### config.mk
export PLATFORM = asap7
export DESIGN_NAME = data_bus_arbiter
export DESIGN_NICKNAME = d
export VERILOG_FILES = /design/src/rtl/data_bus_arbiter.sv
export SDC_FILE = /design/constraint.sdc
export NUM_CORES = 1
export LEC_CHECK = 0
export ABC_AREA = 1
export BUFFER_PORTS_ARGS = -buffer_cell BUFx2_ASAP7_75t_R
export CAP_MARGIN = 20
export CORE_ASPECT_RATIO = 0.8
export CORE_MARGIN = 1.2
export CORE_UTILIZATION = 24
export CORNER = BC
export CTS_CLUSTER_SIZE = 30
export DETAILED_ROUTE_END_ITERATION = 10
export PLACE_DENSITY = 0.76
export SYNTH_ARGS = -nofsm -noshare
export SYNTH_HDL_FRONTEND = slang
export SYNTH_SLANG_ARGS = --single-unit
### constraint.sdc
# times in ps, capacitances in fF
create_clock -name clk_i -period 250 [get_ports clk_i]
set_input_delay 25 -clock clk_i [delete_from_list [all_inputs] [get_ports clk_i]]
set_output_delay 25 -clock clk_i [all_outputs]
set_load 1 [all_outputs]
### src/rtl/data_bus_arbiter.sv
// ---------------------------------------------------------------------------
// data_bus_arbiter
//
// Two-master, one-slave arbiter for the shared data-memory port.
//   master 0 : core LSU data bus
//   master 1 : secondary requester (program loader / DMA)
//   slave    : data RAM, accepts one request per cycle and returns read data
//              exactly RD_LAT cycles after accepting a read.
//
// Handshake: a master raises mN_req_i with its attributes and holds them
// until mN_gnt_o is seen high in the same cycle; that cycle is the transfer.
// Dropping req before the grant cancels the access. Writes complete at the
// grant. Reads return mN_rvalid_o/mN_rdata_o for exactly one cycle, RD_LAT
// cycles after the grant; no new grant is issued while a read is pending.
//
// Ports:
//   clk_i, arst_i                 clock (rising edge), async active-high reset
//   mN_req_i/we_i/be_i/addr_i/wdata_i   master N request and attributes
//   mN_gnt_o                      master N request accepted this cycle
//   mN_rvalid_o, mN_rdata_o       master N read data return
//   data_req_o/we_o/be_o/addr_o/wdata_o  slave request and attributes
//   data_rdata_i                  slave read data
//
// Parameter:
//   RD_LAT  read latency of the slave in cycles, legal range 1..7
// ---------------------------------------------------------------------------
module data_bus_arbiter #(
    parameter int RD_LAT = 1
) (
    input  logic        clk_i,
    input  logic        arst_i,

    input  logic        m0_req_i,
    input  logic        m0_we_i,
    input  logic [3:0]  m0_be_i,
    input  logic [31:0] m0_addr_i,
    input  logic [31:0] m0_wdata_i,
    output logic        m0_gnt_o,
    output logic        m0_rvalid_o,
    output logic [31:0] m0_rdata_o,

    input  logic        m1_req_i,
    input  logic        m1_we_i,
    input  logic [3:0]  m1_be_i,
    input  logic [31:0] m1_addr_i,
    input  logic [31:0] m1_wdata_i,
    output logic        m1_gnt_o,
    output logic        m1_rvalid_o,
    output logic [31:0] m1_rdata_o,

    output logic        data_req_o,
    output logic        data_we_o,
    output logic [3:0]  data_be_o,
    output logic [31:0] data_addr_o,
    output logic [31:0] data_wdata_o,
    input  logic [31:0] data_rdata_i
);

    localparam logic [0:0] ST_IDLE  = 1'b0;
    localparam logic [0:0] ST_RWAIT = 1'b1;

    localparam logic [2:0] WCNT_INIT = 3'(RD_LAT - 1);

    logic [0:0] state;
    logic       owner;
    logic       last;
    logic [2:0] wcnt;

    logic       gnt0;
    logic       gnt1;
    logic       any_gnt;
    logic       sel_we;
    logic       rd_done;

    // Round-robin: under contention the master that was not granted last
    // wins. last resets to 1 so master 0 takes the first conflict.
    always_comb begin
        gnt0    = (state == ST_IDLE) & m0_req_i & (~m1_req_i | last);
        gnt1    = (state == ST_IDLE) & m1_req_i & (~m0_req_i | ~last);
        any_gnt = gnt0 | gnt1;
        sel_we  = gnt1 ? m1_we_i : m0_we_i;
        rd_done = (state == ST_RWAIT) && (wcnt == 3'd0);
    end

    // All outputs are held at zero while reset is asserted, independently
    // of what the masters are driving.
    always_comb begin
        m0_gnt_o     = ~arst_i & gnt0;
        m1_gnt_o     = ~arst_i & gnt1;
        data_req_o   = ~arst_i & any_gnt;
        data_we_o    = 1'b0;
        data_be_o    = 4'd0;
        data_addr_o  = 32'd0;
        data_wdata_o = 32'd0;
        if (!arst_i && gnt0) begin
            data_we_o    = m0_we_i;
            data_be_o    = m0_be_i;
            data_addr_o  = m0_addr_i;
            data_wdata_o = m0_wdata_i;
        end else if (!arst_i && gnt1) begin
            data_we_o    = m1_we_i;
            data_be_o    = m1_be_i;
            data_addr_o  = m1_addr_i;
            data_wdata_o = m1_wdata_i;
        end
        m0_rvalid_o = ~arst_i & rd_done & ~owner;
        m1_rvalid_o = ~arst_i & rd_done & owner;
        m0_rdata_o  = m0_rvalid_o ? data_rdata_i : 32'd0;
        m1_rdata_o  = m1_rvalid_o ? data_rdata_i : 32'd0;
    end

    always_ff @(posedge clk_i or posedge arst_i) begin
        if (arst_i) begin
            state <= ST_IDLE;
            owner <= 1'b0;
            last  <= 1'b1;
            wcnt  <= 3'd0;
        end else begin
            case (state)
                ST_IDLE: begin
                    if (any_gnt) begin
                        last <= gnt1;
                        if (!sel_we) begin
                            owner <= gnt1;
                            wcnt  <= WCNT_INIT;
                            state <= ST_RWAIT;
                        end
                    end
                end
                ST_RWAIT: begin
                    // Data is delivered in the wcnt == 0 cycle; arbitration
                    // resumes on the following cycle.
                    if (wcnt == 3'd0) begin
                        state <= ST_IDLE;
                    end else begin
                        wcnt <= wcnt - 3'd1;
                    end
                end
                default: state <= ST_IDLE;
            endcase
        end
    end

endmodule
[Yosys cells after proc, flatten, opt, wreduce, memory -nomap -nowiden]
Cells that the tools add are included.
Word-level totals
  register bits: 6
  output and inout port bits: 138
  logic and storage cells: 55
Cells by class
  add/sub/neg operators: 1
  equality and inequality tests: 3
  muxes and demuxes: 19
  bitwise operators: 20
  reduce and logical (&&, ||, !) cells: 8
Operator list (number)
  2-to-1 mux 32 bit: 6
  AND 1 bit: 10
  2-to-1 mux 3 bit: 3
  2-to-1 mux 4 bit: 2
  NOT 1 bit: 7
  2-to-1 mux 1 bit: 6
  inequality test 2 bit, second input constant: 3
  one-hot mux 3 bit (2 select lines): 1
  AND reduction 3 bit: 2
  logical AND 1 bit: 3
  logical NOT 3 bit: 1
  bitwise OR 1 bit: 3
  subtractor 3 x 1 -> 3 bit, second input constant: 1
  one-hot mux 1 bit (2 select lines): 1
  AND reduction 2 bit: 1
  logical NOT 1 bit: 1

[Depth between registers and ports, before layout]
Gate-level depths: netlist (run 1).
  depth in word-level cells: 7
  gate-level depth with buffers: 9
  mapped depth without buffers: 8

[Worst setup path before layout (run 1)]
Ideal clock, no wire load.
  kind: reg2out
  start: register state
  end: output data_addr_o[0]
  arrival: 146.1 ps
  required time: 225.0 ps
  setup slack: 78.9 ps
  stages on the path, launching flop included: 8
  buffers on the path: 2
  cells stage by stage: DFFASRHQNx1 -> BUFx6f -> NAND2x2 -> INVx2 -> NAND2x2 -> NOR2x2 -> BUFx2 -> AO22x1
On the way
  cells in the longest elaborated chain, start to end: 6
RTL lines
  start: declaration: line 64  | logic [0:0] state;
  start signal: assignment: line 114  | state <= ST_IDLE;
  start signal: assignment: line 126  | state <= ST_RWAIT;
  start signal: assignment: line 134  | state <= ST_IDLE;
  NOT 1 bit *
  AND 1 bit (2 in a row): line 79  | gnt1 = (state == ST_IDLE) & m1_req_i & (~m0_req_i | ~last);
  logical AND 1 bit: line 100  | end else if (!arst_i && gnt1) begin
  2-to-1 mux 32 bit: line 100
  2-to-1 mux 32 bit *: line 95  | if (!arst_i && gnt0) begin
  end: declaration: line 54  | output logic [31:0] data_addr_o,
Mark *: on every way between the ends. The rest lies on a longest branch, timed or not.

[Worst setup path in the final report (run 1)]
  start: register state
  end: output data_addr_o[27]
The elaborated chain is that of the path after synthesis.

==> run metrics, run 1 <==
Max Transition Viols Final 0; Hold Crit Class in2async; I/O pin cnt 312; maximum vdd drop 0.00346 V; Seq pwr share 11.5%; Worst EP required 225 ps; largest net degree at the start of global routing 71; Area Growth Syn to Fin 105%; commonest non-fill, non-tap cell in the layout BUFx2; TritonCTS clock tree built; ANT nets after route 0; Power Total 0.000632 W; WL/cell 2.26 um; Initial Util between 20% and 30%; Seq/Total Area, Yosys between 9 and 10%; Die Span X about 13 um; clock tree buffer depth 2; CP Data Arrival Time 232 ps; DR DRC count 0; Clk pwr share 6.6%; clock root buffer BUFx4; Worst setup startpoint state; H-tree depth 1; Cell variety after synth 21; Std-Cell Rows 31; fraction of layout instances using a drive strength above 1 76.7%; combinational fraction of design power 81.9%; f_max 3.90 GHz; crit path cell chain NAND2x2, INVx2, NAND2x2, NOR2x2, BUFx6f, AO22x2, BUFx2; Leak 29.8 nW; Final HPWL DP approximately 1.2 mm; FF-to-FF setup slack 78 ps; top cell type's share of synthesized area 39.2%; vias in the first global route 3420; commonest cells after routing, fill and taps aside BUFx2 (311), AO22x1 (67), AND2x2 (65); Hold Fails Final Rpt 0; relative slew slack 69.8%; clock latency on the worst-skew pair 34 ps; Post-Synthesis Cells ~210; final setup margin -6.62 ps; cell count of the worst reg-to-reg path 8; Final min period 257 ps; grt ovf 0; Core Area 91.3 um^2; pre-CTS setup slack 32.8 ps; Avg Inst Size Synth 0.109 um^2; GRT Overall Usage 9.93%; reg-to-reg critical path endpoint wcnt[1]; CP dominant cell by count NAND2x2; die footprint 150 um^2; critical path capture point type primary output; Critical Path Max Stage Delay 52 ps; vias per cell 6.15; Worst Skew 0.616 ps; status finished with violations; clock slew at reported path FFs roughly 8.4 ps; Internal about 0.00037 W; Sw Share 41.8%; Die Y 11.2 um; Routability Congestion 0.590; Fin Hold WS between 1 and 1.5 ps; max-cap viol count 0; Routed WL 1.31 mm; crit path max fanout 70; Yosys reg bits 6; synthesized area 23.1 um^2; P_sw ~0.00026 W; yosys warns 1; clock sink count 6; Tcrit/Tclk final 103%; Iter 0 DRT Violations between 70 and 80; RSZ-0062 raised after global routing false; Final #Nets just under 700; Vias 3573; failing checks negative setup slack; post-synth top area cell AO22x1; # diodes 0; Setup Viol. Count Final 36; P per Cell Area 13400 nW/um^2; CTS Buf Count 3; first-pass GRT wire length ~1.9 mm; Worst setup SP type register; worst reg2reg startpoint state; drt pass-1 iters 4; dominant cells by area after synthesis AO22x1 (39%), AND2x2 (25%), DFFASRHQNx1 (9.8%); PortBufs 311; critical path class reg2out; CP endpoint data_addr_o[27]; Worst-Margin Slew ~97 ps; Slowest-stage cell, CP DFFASRHQNx1
## Yosys cell counts
master        n
AO22x1       69
AND2x2       65
BUFx2        16
NAND2x1      13
INVx1        11
DFFASRHQNx1   6
NOR2x1        5
OAI21x1       4
AND3x1        3
BUFx3         3
INVx2         3
AND4x1        2
AO21x1        2
AOI21x1       2
NAND2x2       2
OA21x2        2
BUFx4f        1
BUFx6f        1
NOR2x2        1
TIEHIx1       1
XOR2x2        1
## worst min path at each step
stage          endpoint  slack, ps
6_report          owner          1
5_1_grt           owner          2
4_1_cts           owner          1
3_5_place_dp      owner         42
3_3_place_gp       last         42
2_1_floorplan      last         19
## registers in the layout, indices dropped and copies added (netlist names)
signal,cells
state,1
last,1
wcnt,3
owner,1
## cells by family (layout without fill, tap and decap cells)
group / Yosys count / count (layout) / share of synthesized area [%]
simple gates: 91 / 91 / 35.3
xor+xnor: 1 / 1 / 0.694
buf+inv: 35 / 336 / 10.2
flops: 6 / 6 / 9.84
compound gates: 79 / 79 / 43.8
other cells: 1 / 6 / 0.189
## critical path, delay by kind of cell, from the launching register on
kind | cells | cell delay, ps
AOI/OAI and AO/OA | 1 | 33
buffers and inverters | 3 | 42
DFF | 1 | 52
and+or+nand+nor | 3 | 41
## cell type report
type / instances / area [um^2]
sequential: 6 / 2.27
tie: 6 / 0.262
tap: 62 / 1.81
clock buffer: 3 / 0.306
multi-input combinational: 171 / 18.5
fill: 495 / 44.0
timing repair buffer: 319 / 23.5
inverter: 14 / 0.656
## what timing repair did
action	4_1_cts	5_1_grt
gates resized for setup	0	2
setup buffers	3	0
hold buffers	0	0
pin swaps	0	1
cloned	0	0
setup endpoints to repair	44	48
## power groups by stage
stage          registers, W  logic [W]  clock network [W]
5_1_grt           0.0000739   0.000543          0.0000438
2_1_floorplan     0.0000689   0.000312                  0
3_3_place_gp      0.0000777   0.000495                  0
6_report          0.0000728   0.000518          0.0000418
4_1_cts           0.0000729   0.000519          0.0000420
3_5_place_dp      0.0000778   0.000499                  0
## per-layer routing
layer,up-vias,wire length [um],global-route usage [%]
M1,1364,-,-
M2,1631,403,18.6
M3,376,527,17.5
M4,202,190,6.01
M5,0,190,7.16
M6,0,0,0
M7,-,0,0
## stage by stage
stage | util, % | area, um^2 | TNS, ps | cells
5_1_grt | 51.9 | 47.3 | 0 | 581
2_1_floorplan | - | 23.3 | 0 | 218
4_1_cts | 51.8 | 47.3 | 0 | 581
3_5_place_dp | 51.2 | 46.7 | 0 | 575
6_report | 51.9 | 47.3 | -135 | 581
3_3_place_gp | 51.2 | 46.7 | 0 | 575
Note: power is estimated with default switching activity, not from simulation.
==> inputs of run 2 (changes only) <==
- SETUP_SLACK_MARGIN: default -> 40.0
==> run metrics, run 2 (synthesized netlist as in run 1, its figures left out) <==
WL/cell 2.58 um (+14%); Area Growth Syn to Fin 141%; clock tree buffer depth 2 (unchanged); footprint of the multi-input gates 21.7 um^2 (+18%); commonest cells after routing, fill and taps aside BUFx2 (255), AO22x1 (67), AND2x4 (55); Detail Route M4 WL 201 um (+5.8%); Worst setup SP type register; cell area after layout 55.8 um^2 (+18%); Worst Skew 0.813 ps (+0.196 ps); M3 WL 667 um (+27%); Std-Cell Rows 31 (unchanged); die footprint 150 um^2 (unchanged); Core Area 91.3 um^2 (unchanged); clock slew at reported path FFs 9 ps (about the same); Routed WL 1.54 mm (+17%); relative slew slack 86.1% (+16 points); f_max 4.37 GHz (+12%); TritonCTS clock tree built; fraction of layout instances using a drive strength above 1 78.1% (+1.4 points); CP Buf/Inv Count 4 (+1); vias in the first global route 3701 (+8.2%); Max Transition Viols Final 0 (unchanged); Worst-Margin Slew 44.6 ps (-52.1 ps); Largest Register wcnt; largest net degree at the start of global routing 36 (-49%); Hold Crit Class in2async; # diodes 0 (unchanged); Top Family by Delay on Critical Path buffers and inverters; H-tree depth 1 (unchanged); Fin Hold WS 0.918 ps (-0.156 ps); Leak 42.5 nW (+43%); commonest non-fill, non-tap cell in the layout BUFx2; Die Y 11.2 um (unchanged); I/O pin cnt 312 (unchanged); vias per cell 6.48 (+5.3%); grt ovf 0 (unchanged); first-pass GRT wire length 2.07 mm (+8.7%); Slowest-stage cell, CP DFFASRHQNx1; Final #Nets 710 (+2.2%); crit path cell chain BUFx3, NAND2x2, INVx2, NAND2x2, NOR2x2, BUFx12f, AO22x1, BUFx2; Initial Util 25.3% (unchanged); Final HPWL DP 1.17 mm (unchanged); critical path capture point type primary output; Placed Instance Area 46.7 um^2 (unchanged); Routability Congestion 0.590 (unchanged); max reg flops 3 (unchanged); Worst setup startpoint state; Worst EP required 225 ps (about the same); drt pass-1 iters 3 (-1); Hold Fails Final Rpt 0 (unchanged); P per Cell Area 14100 nW/um^2 (+5.4%); Fin Setup TNS 0 ps (+135 ps); CTS Buf Count 3 (unchanged); GRT Overall Usage 10.9% (+1.0 points); clock latency on the worst-skew pair 34 ps (about the same); worst reg2reg startpoint state; CP Data Arrival Time 204 ps (-28 ps); PortBufs 311 (unchanged); Die Span X 13.4 um (unchanged); CTS Hold Bufs 0 (unchanged); FF-to-FF setup slack 75 ps (-3 ps); max-cap viol count 0 (unchanged); maximum vdd drop 0.00436 V (+26%); DR DRC count 0 (unchanged); Iter 0 DRT Violations 49 (-31%); clock sink count 6 (unchanged); Tcrit/Tclk final 91.5% (-11 points); ANT nets after route 0 (unchanged); critical path class reg2out; Critical Path Max Stage Delay 42 ps (-10 ps); Final min period 229 ps (-28.0 ps); CP dominant cell by count NAND2x2; reg-to-reg critical path endpoint wcnt[0]; cell count of the worst reg-to-reg path 9 (+1); Vias 3860 (+8.0%); status finished, final reports clean; register area 2.27 um^2 (unchanged); crit path max fanout 35 (-50%); M2 wire length 469 um (+16%); Setup Viol. Count Final 0 (-100%); fillcell total 435 (-12%); clock root buffer BUFx4; RSZ-0062 raised after global routing true
==> run 2: changes by cell type in the layout (fill, tap and decap cells not counted), moves of 2 or more <==
cell | before | now
AND2x2 | 65 | 10
AND2x4 | 0 | 55
AND4x1 | 2 | 0
AND4x2 | 0 | 2
BUFx12f | 0 | 3
BUFx2 | 311 | 255
BUFx3 | 5 | 28
BUFx6f | 3 | 47
==> run 2: per-stage QoR <==
stage               total power, W  setup WS [ps]  utilization (%)  instances
floorplan                 0.000381           78.9                -        218
CTS                       0.000738           28.0             57.7        595
global placement          0.000573           35.2             51.2        575
detailed placement        0.000577           32.8             51.2        575
global route              0.000815           16.5             61.2        596
finish                    0.000786           21.3             61.2        596
==> run 2: worst register-to-register path, stage by stage (launching register included) <==
cell	delay (ps)
DFFASRHQNx1	42
BUFx3	18
BUFx6f	14
BUFx3	14
OAI21x1	14
INVx1	11
NAND2x1	8
OAI21x1	19
NAND2x1	11
NAND2x1	11
==> run 2: how the worst max path moves through the flow <==
stage                       endpoint  slack [ps]  depth (start not counted)
floorplan             data_addr_o[0]          79                          7
CTS                 data_wdata_o[11]          28                          8
detailed placement  data_wdata_o[11]          33                          7
finish              data_wdata_o[14]          21                          8
global placement     data_addr_o[28]          35                          7
global route        data_wdata_o[30]          17                          8
==> run 2: area by class of cell <==
class	count	area share, %
multi-input combinational	171	38.9
timing repair inverter	1	0.0783
inverter	14	1.31
sequential	6	4.07
clock buffer	3	0.548
timing repair buffer	333	51.4
tap	62	3.24
tie	6	0.470
==> run 2: layer usage <==
layer	part of all wire, %	global-route usage, %	up-vias
M2	31	20.6	1852
M6	0	0	0
M5	13	7.72	0
M3	43	19.9	412
M1	-	-	1394
M4	13	5.93	202
M7	0	0	-
==> run 2: what timing repair did <==
| item | CTS | global route |
|---|---|---|
| endpoints found under the setup margin | 137 | 135 |
| cloned | 9 | 1 |
| gates resized for setup | 117 | 74 |
| setup buffers | 8 | 0 |
| pin swaps | 4 | 2 |
==> run 2: power breakdown <==
group	leakage, nW	switching (W)	total (W)	internal (W)
Combinational	41.6	0.000288	0.000675	0.000387
Clock	0.228	0.0000135	0.0000420	0.0000285
Sequential	0.677	0.0000113	0.0000694	0.0000581
==> inputs of run 3 (changes only) <==
- CORE_UTILIZATION: 24 -> 33
- CTS_BUF_LIST: default -> BUFx8_ASAP7_75t_R
- GPL_TIMING_DRIVEN: default -> 0
- PLACE_DENSITY: 0.76 -> 0.95
==> run metrics, run 3 (synthesized netlist as in run 1, its figures left out) <==
status finished, final reports clean; WL/cell 2.55 um (-1.2%); CP endpoint m0_rdata_o[11]; maximum vdd drop 0.00500 V (+15%); RSZ-0062 raised after global routing true; Hold Fails Final Rpt 0 (unchanged); I/O pin cnt 312 (unchanged); Core Area 67.7 um^2 (-26%); max reg flops 3 (unchanged); CTS Buf Count 3 (unchanged); largest net degree at the start of global routing 11 (-69%); clock slew at reported path FFs 7 ps (-2 ps); final setup margin 19.1 ps (-2.20 ps); commonest non-fill, non-tap cell in the layout BUFx2; CP Data Arrival Time 206 ps (+2 ps); Routed WL 1.55 mm (+1.1%); Worst Skew 0.693 ps (-0.119 ps); Worst-Margin Slew 43.9 ps (-0.732 ps); grt ovf 0 (unchanged); Vias 3941 (+2.1%); Cell Count, Final, Fillers Out 610 (+2.3%); max-cap viol count 0 (unchanged); Max Transition Viols Final 0 (unchanged); PortBufs 311 (unchanged); Die Y 9.89 um (-12%); GRT Overall Usage 14.4% (+3.5 points); Fin Hold WS 9.69 ps (+8.77 ps); DR DRC count 0 (unchanged); Fin Setup TNS 0 ps (unchanged); pre-CTS setup slack 50.1 ps (+17.3 ps); H-tree depth 1 (unchanged); cell count of the worst reg-to-reg path 9 (unchanged); Area Growth Syn to Fin 129%; fraction of layout instances using a drive strength above 1 84.9% (+6.8 points); Final #Nets 732 (+3.1%); critical path capture point type primary output; FF-to-FF setup slack 73 ps (-2 ps); CTS Hold Bufs 0 (unchanged); Worst EP required 225 ps (about the same); Worst setup startpoint state; fillcell total 306 (-30%); P per Cell Area 15500 nW/um^2 (+10%); Initial Util 34.2% (+8.8 points); Final Util 78.1% (+17 points); relative slew slack 86.3% (+0.23 points); Std-Cell Rows 27 (-13%); clock latency on the worst-skew pair 31 ps (-3 ps); clock root buffer BUFx8; Tcrit/Tclk final 92.3% (+0.88 points); Final HPWL DP 1.28 mm (+8.8%); Largest Register wcnt; commonest cells after routing, fill and taps aside BUFx2 (282), AND2x2 (65), BUFx3 (48); clock tree buffer depth 2 (unchanged); # diodes 0 (unchanged); vias in the first global route 3814 (+3.1%); Routability Congestion 0.591 (+0.15%); Hold Crit Class in2async; TritonCTS clock tree built; critical path class reg2out; Leak 37.2 nW (-12%); drt pass-1 iters 4 (+1); Setup Viol. Count Final 0 (unchanged); ANT nets after route 0 (unchanged); first-pass GRT wire length 2.11 mm (+2.3%); Worst setup SP type register; clock sink count 6 (unchanged); reg-to-reg critical path endpoint wcnt[1]; worst reg2reg startpoint state; Iter 0 DRT Violations 64 (+31%); f_max 4.33 GHz (-0.95%); DP Cell Count 583 (+1.4%); Die Span X 11.8 um (-12%); vias per cell 6.46 (-0.24%); Final min period 231 ps (+2.20 ps); crit path max fanout 8 (-77%); die footprint 116 um^2 (-22%)
run 3: changes by cell type in the layout (fill, tap and decap cells not counted), sizes merged:
cell | before | now
AND4 | 2 | 3
BUF | 336 | 357
INV | 15 | 14
NOR2 | 6 | 7
run 3: per-stage QoR:
step                total power, W  instance area [um^2]
global route              0.000848                  52.9
finish                    0.000822                  52.9
CTS                       0.000773                  51.4
global placement          0.000592                  47.6
floorplan                 0.000381                  23.3
detailed placement        0.000602                  47.6
run 3: final cells by class:
type                       instances  area (um^2)  area share (%)
buffer                            21         2.57            4.86
clock buffer                       3        0.525           0.993
inverter                          14        0.700            1.32
multi-input combinational        173         19.3            36.4
sequential                         6         2.27            4.30
tap                               54         1.57            2.98
tie                                6        0.262           0.497
timing repair buffer             333         25.7            48.6
run 3: routing by layer:
layer | GRT usage, % | vias up | wire (um)
M1 | - | 1442 | -
M2 | 24.8 | 1832 | 444
M3 | 26.9 | 472 | 658
M4 | 9.78 | 185 | 264
M5 | 9.30 | 4 | 179
M6 | 0.785 | 6 | 7
M7 | 0 | - | 0
run 3: timing repair:
| action | 4_1_cts | 5_1_grt |
|---|---|---|
| resized for setup | 107 | 25 |
| endpoints found under the setup margin | 127 | 133 |
| pin swaps | 5 | 2 |
| cloned | 7 | 5 |
| setup buffers | 7 | 5 |
run 3: how the worst min path moves through the flow:
stage	from	end	slack [ps]	depth (start not counted)
floorplan	arst_i	last	19	1
global placement	arst_i	last	41	2
detailed placement	arst_i	wcnt[0]	41	2
CTS	arst_i	wcnt[1]	8	2
global route	arst_i	wcnt[1]	10	2
finish	arst_i	wcnt[1]	10	2
run 3: critical path: stages, from the launching register on:
cell and delay, ps:
DFFASRHQNx1 41, BUFx6f 17, BUFx3 15, INVx3 7
AND4x2 41, BUFx6f 20, AND2x2 15, BUFx2 14
run 3: power by group:
part           internal [W]  total (W)  leakage, nW  switching (W)
combinational      0.000390   0.000684         36.1       0.000294
clock             0.0000540  0.0000688        0.457      0.0000149
sequential        0.0000582  0.0000691        0.677      0.0000109
